<file path="config.mk">
export PLATFORM = asap7
export DESIGN_NAME = vpp_multi_ch
export DESIGN_NICKNAME = d
export VERILOG_FILES = /design/src/rtl/vpp_multi_ch.sv
export SDC_FILE = /design/constraint.sdc
export NUM_CORES = 1
export LEC_CHECK = 0
export ABC_AREA = 1
export BUFFER_PORTS_ARGS = -buffer_cell BUFx3_ASAP7_75t_R
export CAP_MARGIN = 15
export CORE_MARGIN = 0.75
export CORE_UTILIZATION = 35
export CORNER = TC
export CTS_BUF_LIST = BUFx8_ASAP7_75t_R
export CTS_CLUSTER_DIAMETER = 50
export DETAILED_ROUTE_END_ITERATION = 7
export PLACE_DENSITY = 0.56
export SLEW_MARGIN = 20
export SYNTH_ARGS = -nofsm -noshare
export SYNTH_HDL_FRONTEND = slang
export SYNTH_SLANG_ARGS = --single-unit
</file>
<file path="constraint.sdc">
# times in ps, capacitances in fF
create_clock -name clk_fs -period 840 [get_ports clk_fs]
set_input_delay 252 -clock clk_fs [delete_from_list [all_inputs] [get_ports clk_fs]]
set_output_delay 252 -clock clk_fs [all_outputs]
set_load 2 [all_outputs]
</file>
<file path="src/rtl/vpp_multi_ch.sv">
// Multi-channel windowed max/min/vpp detector with a runtime window length.
// Define VPP_MEAN_EN to add the per-channel window sum output.
module vpp_multi_ch #(
  parameter int data_bit_width = 12,
  parameter int channels       = 2,
  parameter int points_max     = 4096,
  parameter bit signed_mode    = 1'b0,
  localparam int W     = data_bit_width,
  localparam int CNT_W = $clog2(points_max + 1),
  localparam int SW    = W + CNT_W
) (
  input  logic                      clk_fs,
  input  logic                      rst_n,
  input  logic                      data_valid,
  input  logic [channels*W-1:0]     data_u,
  input  logic [CNT_W-1:0]          points,
  input  logic                      clear,
  input  logic                      irq_clr,
  output logic [channels*W-1:0]     max,
  output logic [channels*W-1:0]     min,
  output logic [channels*(W+1)-1:0] vpp,
`ifdef VPP_MEAN_EN
  output logic [channels*SW-1:0]    sum,
`endif
  output logic                      done,
  output logic                      irq,
  output logic [CNT_W-1:0]          cnt
);

  localparam logic [CNT_W-1:0] PMAX = CNT_W'(points_max);
  localparam logic [CNT_W-1:0] PMIN = CNT_W'(2);

  logic [CNT_W-1:0] cnt_q, cnt_d;
  logic [CNT_W-1:0] nlat_q, nlat_d;
  logic [CNT_W-1:0] pts_cl;
  logic [channels-1:0][W-1:0] fmax_q, fmax_d;
  logic [channels-1:0][W-1:0] fmin_q, fmin_d;
  logic [channels-1:0][W-1:0] pmax_q, pmax_d;
  logic [channels-1:0][W-1:0] pmin_q, pmin_d;
  logic [channels-1:0][W:0]   pvpp_q, pvpp_d;
  logic done_q, done_d;
  logic irq_q, irq_d;
`ifdef VPP_MEAN_EN
  logic [channels-1:0][SW-1:0] facc_q, facc_d;
  logic [channels-1:0][SW-1:0] psum_q, psum_d;
`endif

  function automatic logic [W:0] ext(input logic [W-1:0] x);
    return signed_mode ? {x[W-1], x} : {1'b0, x};
  endfunction

  function automatic logic gt(input logic [W-1:0] a,
                              input logic [W-1:0] b);
    return $signed(ext(a)) > $signed(ext(b));
  endfunction

`ifdef VPP_MEAN_EN
  function automatic logic [SW-1:0] sext(input logic [W-1:0] x);
    return signed_mode ? {{CNT_W{x[W-1]}}, x} : {{CNT_W{1'b0}}, x};
  endfunction
`endif

  always_comb begin
    pts_cl = points;
    if (points < PMIN) pts_cl = PMIN;
    else if (points > PMAX) pts_cl = PMAX;
  end

  always_comb begin
    cnt_d  = cnt_q;
    nlat_d = nlat_q;
    fmax_d = fmax_q;
    fmin_d = fmin_q;
    pmax_d = pmax_q;
    pmin_d = pmin_q;
    pvpp_d = pvpp_q;
    done_d = 1'b0;
`ifdef VPP_MEAN_EN
    facc_d = facc_q;
    psum_d = psum_q;
`endif
    if (clear) begin
      cnt_d = '0;
`ifdef VPP_MEAN_EN
      facc_d = '0;
`endif
    end else if (data_valid) begin
      for (int k = 0; k < channels; k++) begin
        if (cnt_q == '0) begin
          fmax_d[k] = data_u[k*W +: W];
          fmin_d[k] = data_u[k*W +: W];
`ifdef VPP_MEAN_EN
          facc_d[k] = sext(data_u[k*W +: W]);
`endif
        end else begin
          if (gt(data_u[k*W +: W], fmax_q[k]))
            fmax_d[k] = data_u[k*W +: W];
          if (gt(fmin_q[k], data_u[k*W +: W]))
            fmin_d[k] = data_u[k*W +: W];
`ifdef VPP_MEAN_EN
          facc_d[k] = facc_q[k] + sext(data_u[k*W +: W]);
`endif
        end
      end
      // window length is at least 2, so the first sample is never the last
      if (cnt_q == '0) begin
        nlat_d = pts_cl;
        cnt_d  = CNT_W'(1);
      end else if (cnt_q == nlat_q - 1'b1) begin
        cnt_d  = '0;
        done_d = 1'b1;
        pmax_d = fmax_d;
        pmin_d = fmin_d;
        for (int k = 0; k < channels; k++)
          pvpp_d[k] = ext(fmax_d[k]) - ext(fmin_d[k]);
`ifdef VPP_MEAN_EN
        psum_d = facc_d;
`endif
      end else begin
        cnt_d = cnt_q + 1'b1;
      end
    end
    irq_d = done_d | (irq_q & ~irq_clr);
  end

  always_ff @(posedge clk_fs or negedge rst_n) begin
    if (!rst_n) begin
      cnt_q  <= '0;
      nlat_q <= '0;
      fmax_q <= '0;
      fmin_q <= '0;
      pmax_q <= '0;
      pmin_q <= '0;
      pvpp_q <= '0;
      done_q <= 1'b0;
      irq_q  <= 1'b0;
`ifdef VPP_MEAN_EN
      facc_q <= '0;
      psum_q <= '0;
`endif
    end else begin
      cnt_q  <= cnt_d;
      nlat_q <= nlat_d;
      fmax_q <= fmax_d;
      fmin_q <= fmin_d;
      pmax_q <= pmax_d;
      pmin_q <= pmin_d;
      pvpp_q <= pvpp_d;
      done_q <= done_d;
      irq_q  <= irq_d;
`ifdef VPP_MEAN_EN
      facc_q <= facc_d;
      psum_q <= psum_d;
`endif
    end
  end

  assign max  = pmax_q;
  assign min  = pmin_q;
  assign vpp  = pvpp_q;
  assign done = done_q;
  assign irq  = irq_q;
  assign cnt  = cnt_q;
`ifdef VPP_MEAN_EN
  assign sum  = psum_q;
`endif

endmodule

</file>
=== After elaboration in Yosys (flattened, before gate mapping) ===
Index checks and enable logic that the tools add are counted.

* Bitwise logic cells: 5
* Muxes and demuxes: 26
* Order comparisons: 6
* Add/sub/neg operators: 4
* Equality and inequality tests: 1
* Reduce and logical (&&, ||, !) cells: 5

{| class="wikitable"
|+ Operators by type and width
! operator !! count
|-
| 12-bit two-way mux || 16
|-
| 13-bit two-way mux || 6
|-
| 12-bit greater-than comparator || 4
|-
| 12-bit by 12-bit subtractor with 13-bit output || 2
|-
| 13-bit by 1-bit adder with 13-bit output, second input constant || 1
|-
| 13-bit equality test || 1
|-
| 13-bit greater-than comparator, second input constant || 1
|-
| 13-bit zero test || 1
|-
| 13-bit by 2-bit less-than comparator with 1-bit output, second input constant || 1
|-
| 13-bit by 1-bit subtractor with 13-bit output, second input constant || 1
|-
| 1-bit two-way mux || 4
|-
| 4-bit AND reduction || 1
|-
| 1-bit inverter || 3
|-
| 3-bit AND reduction || 1
|-
| 2-bit AND reduction || 1
|-
| 2-bit nonzero test || 1
|-
| 1-bit AND || 1
|-
| 1-bit OR || 1
|}

* Output and inout bits: 89
* Register bits after elaboration: 150
* Logic and storage cells: 61
* Input port bits: 42

=== Logic depth before layout (Yosys ltp) ===
* Word-level depth: 7
* Depth in mapped cells: 22
* Gate-level depth less buffers: 20

=== Worst setup path after synthesis ===
OpenSTA, ideal clock, no wires.

* Kind: input to register
* From: input data_u[7]
* To: register pvpp_q, in the netlist vpp[9]
* Stages on the path: 21
* Path buffers: 2
* Library setup time: 26.6 ps
* Setup slack: 134.9 ps
* Data required time: 813.4 ps
* Arrival: 678.5 ps
* Cell sequence: BUFx6f XOR2x2 NAND2x2 NOR2x1 NAND2x2 NOR2x2 NOR2x2 BUFx6f NAND2x1 OA21x2 INVx1 NOR2x1 FAx1 INVx1 FAx1 INVx1 NOR2x1 OAI21x1 OAI21x1 XOR2x2 OAI21x1

* Cells in the longest elaborated chain, start to end: 6
* Elaborated cells on any way between the ends: 11
* Classes of those cells: add/sub: 1; order compare: 2; mux: 8

{| class="wikitable"
|+ RTL lines
! what !! line !! RTL
|-
| start, declared || 15 || <nowiki>input logic [channels*W-1:0] data_u,</nowiki>
|-
| 12-bit greater-than comparator || 54 || <nowiki>return $signed(ext(a)) > $signed(ext(b));</nowiki>
|-
| 12-bit two-way mux, on equally long branches || 96, 98 ||
|-
| 12-bit two-way mux || 89 || <nowiki>if (cnt_q == '0) begin</nowiki>
|-
| 12-bit two-way mux || 87 || <nowiki>end else if (data_valid) begin</nowiki>
|-
| 12-bit two-way mux || 82 || <nowiki>if (clear) begin</nowiki>
|-
| 12-bit by 12-bit subtractor with 13-bit output (*) || 115 || <nowiki>pvpp_d[k] = ext(fmax_d[k]) - ext(fmin_d[k]);</nowiki>
|-
| end signal, assigned || 148 || <nowiki>pvpp_q <= pvpp_d;</nowiki>
|-
| end, declared || 40 || <nowiki>logic [channels-1:0][W:0] pvpp_q, pvpp_d;</nowiki>
|}

Mark *: on every way between the ends. The rest lies on a longest branch, timed or not. The select of a mux whose other input is x is not followed.
A chain may end at the register's enable or synchronous reset.

=== Worst setup path in the final report ===
* From: input data_u[11]
* To: register pvpp_q, in the netlist vpp[9]

Same word-level chain as after synthesis.

==> flow_metrics.py <==
metrics = {
    "run_status": {
        "outcome": "completed",
    },
    "synthesis": {
        "yosys_register_bits": 148,
        "synth_top_cell_by_area": "DFFASRHQNx1",
        "postSynthCellCount": 1388,
        "synth_warnings": 1,
        "synthFlopType": "DFFASRHQNx1",
        "synth.top_cell.area_share_pct": 32.1,
        "ys_seq_area_share_pct": 32.1,
        "synth_top_cells_by_count": "219 x NOR2x1, 208 x INVx1, 173 x NAND2x1",
        "synth_area_per_cell_um2": 0.126,
        "synthMostInstantiatedCell": "NOR2x1",
        "yosysUniqueCellTypes": 43,
        "async_flop_share_pct": 100,
        "syn_area_um2": 175,
        "yosys-top-cells-area": "DFFASRHQNx1 32%, NOR2x1 11%, NAND2x1 8.7%",
    },
    "clocking": {
        "root_buffer": "BUFx8",
        "cts_tree": "built",
        "clockBufferDepth": 2,
        "ctsHoldBuffers": 0,
        "post_cts_resized": 0,
        "cts_setup_buffers": 0,
        "clock-sinks": 148,
        "clk_pin_slew_ps": 17,
        "clk_latency_ps": 71,
        "htreeDepth": 4,
        "cts_buffers": 17,
    },
    "global_routing": {
        "grt_overflow_total": 0,
        "grt_pass1_wl_mm": 5.72,
        "grt_max_degree": 99,
        "grt_pass1_vias": 10800,
        "gr-usage-all-layers_pct": 8.19,
    },
    "detailed_routing": {
        "route.vias.total": 11600,
        "wl_per_cell_um": 2.04,
        "wl_mm": 3.68,
        "viasPerCell": 6.47,
        "m4_wirelength_um": 202,
        "drcViolationCount": 0,
        "drt_iter0_markers": 186,
        "drt_pass1_iterations": 4,
        "m2_length_mm": 1.53,
        "ant_nets": 0,
        "dr_wl_m3_mm": 1.82,
    },
    "sta": {
        "final-hold-violation-count": 0,
        "timing.final.crit_share_pct": 79.8,
        "tns_ps": 0,
        "setup_viol": 0,
        "max_clock_freq_mhz": 1490,
        "rsz0062_at_grt": "false",
        "timing.final.crit_period_ps": 670,
        "fin_skew_ps": 6.66,
        "fin_ws_ps": 170,
        "max_slew_margin_pct": 31.3,
        "worst_pin_slew_ps": 220,
        "hold_slack_ps": 56.8,
        "final_max_slew_viol_count": 0,
    },
    "min_path": {
        "hold_end": "irq",
        "hp-class": "reg -> reg",
        "hold_path.startpoint": "irq",
        "hold_depth": 1,
    },
    "floorplanning": {
        "row_count": 82,
        "die_h_um": 23.9,
        "die-area_um2": 569,
        "start_util_pct": 35.4,
        "die_w_um": 23.9,
        "coreArea_um2": 494,
        "pin_count": 131,
    },
    "setup_path": {
        "end_kind": "register",
        "r2r-start": "cnt[11]",
        "ff2ff_path_depth": 19,
        "timing.rr.end": "vpp[22]",
        "ff2ff_setup_slack_ps": 269,
        "crit_slowest_cell": "NOR2x2",
        "max_stage_delay_ps": 42,
        "critPathMaxFanout": 15,
        "crit_chain": "BUFx3, XOR2x2, NAND2x2, NOR2x2, NAND2x2, NOR2x2, NOR2x2, NAND2x1, OA21x2, INVx1, NOR2x1, FAx1, INVx1, FAx1, INVx1, NOR2x1, OAI21x1, OAI21x1, XOR2x2, OAI21x1",
        "worstSetupPathType": "in -> reg",
        "worstSetupStartpointType": "input pin",
        "crit_arrival_ps": 715,
        "required_ps": 885,
    },
    "power": {
        "max-vdd-ir-drop_mv": 1.27,
        "total_power_w": 0.000902,
        "p_leak_nw": 147,
        "powerDensity_nw_per_um2": 4590,
    },
    "layout": {
        "design_area_um2": 196,
        "filler_cell_count": 2515,
        "multi_input_area_um2": 103,
        "seq_area_um2": 56.1,
        "final_nets": 1670,
        "areaGrowthSynthToFinish_pct": 12.2,
        "antenna_cells": 0,
        "layout-drive-gt1-share_pct": 23.3,
    },
    "placed_design": {
        "place_area_um2": 192,
        "dp_hpwl_mm": 2.87,
        "portBuffers": 128,
        "dpl_worst_slack_ps": 97.1,
        "place.gp.congestion": 0.556,
    },
    "run": {
        "cap_violations": 0,
    },
}
flip-flops by register name, indices dropped and copies added, names as in the netlist:
name and count:
irq 1, vpp 24, max 24, done 1, fmin_q 24, min 24
fmax_q 24, cnt 13, nlat_q 13
power breakdown:
part	internal [W]	total (W)	switching, W	leakage [nW]
clock	0.0000790	0.000165	0.0000859	5.47
sequential	0.000200	0.000238	0.0000379	26.5
combinational	0.000209	0.000499	0.000290	115
logic make-up (layout without fill, tap and decap cells):
| kind of cell | after synthesis | after routing | share of synthesized area (%) |
|---|---|---|---|
| AND/OR/NAND/NOR | 542 | 542 | 30.4 |
| AO/OA/AOI/OAI | 305 | 305 | 18.4 |
| buffers and inverters | 283 | 384 | 9.10 |
| flip-flops | 148 | 148 | 32.1 |
| XOR/XNOR | 97 | 97 | 8.95 |
| adder cells (fa/ha/maj) | 11 | 11 | 0.992 |
| other | 2 | 150 | 0.0500 |
worst max-delay path by stage:
stage / start / end / slack, ps
floorplan: data_u[7] / vpp[9] / 135
detailed placement: data_u[11] / vpp[9] / 97
global route: data_u[11] / vpp[9] / 152
global placement: data_u[11] / vpp[9] / 101
finish: data_u[11] / vpp[9] / 170
CTS: data_u[11] / vpp[9] / 173
critical path: cells and delay by family:
kind                       cells  cell delay [ps]
adders and majority gates      2               61
and+or+nand+nor                8              171
buffers and inverters          4               84
AOI/OAI and AO/OA              4               73
xor gates and xnor gates       2               65
layer usage:
metal / global-route usage [%] / share of wire, % / vias up
M2: 18.8 / 42 / 6518
M5: 2.66 / 3.3 / 2
M4: 2.31 / 5.5 / 112
M1: - / - / 4592
M7: 0 / 0 / -
M3: 16.3 / 49 / 423
M6: 0 / 0 / 0
layout make-up:
cell class,instances,share of cell area (%)
well taps,164,2.44
tie cells,150,3.34
inverters,215,4.88
multi-input cells,955,52.4
flip-flops and latches,148,28.6
clock buffers,18,1.60
repair buffers,137,6.23
clock inverters,14,0.550
layout by cell type, fill, tap and decap left out, drive strengths merged:
cell type / n
NOR2: 237
AOI21: 42
AND4: 2
AO21: 132
OR3: 8
AO22: 13
OR4: 1
OR2: 8
XOR2: 71
NOR3: 11
AO32: 1
AND2: 31
BUF: 155
FA: 4
OA21: 11
OAI21: 93
AND3: 17
OAI22: 13
MAJ: 7
NAND3: 17
XNOR2: 26
TIEHI: 148
TIELO: 2
OR5: 2
NAND2: 208
DFFASRHQN: 148
INV: 229
through the flow:
stage / std cells / util (%)
floorplan: 1536 / -
global placement: 1768 / 38.9
detailed placement: 1768 / 38.9
CTS: 1800 / 39.7
global route: 1801 / 39.8
finish: 1801 / 39.8
(Power assumes the default switching activity.)
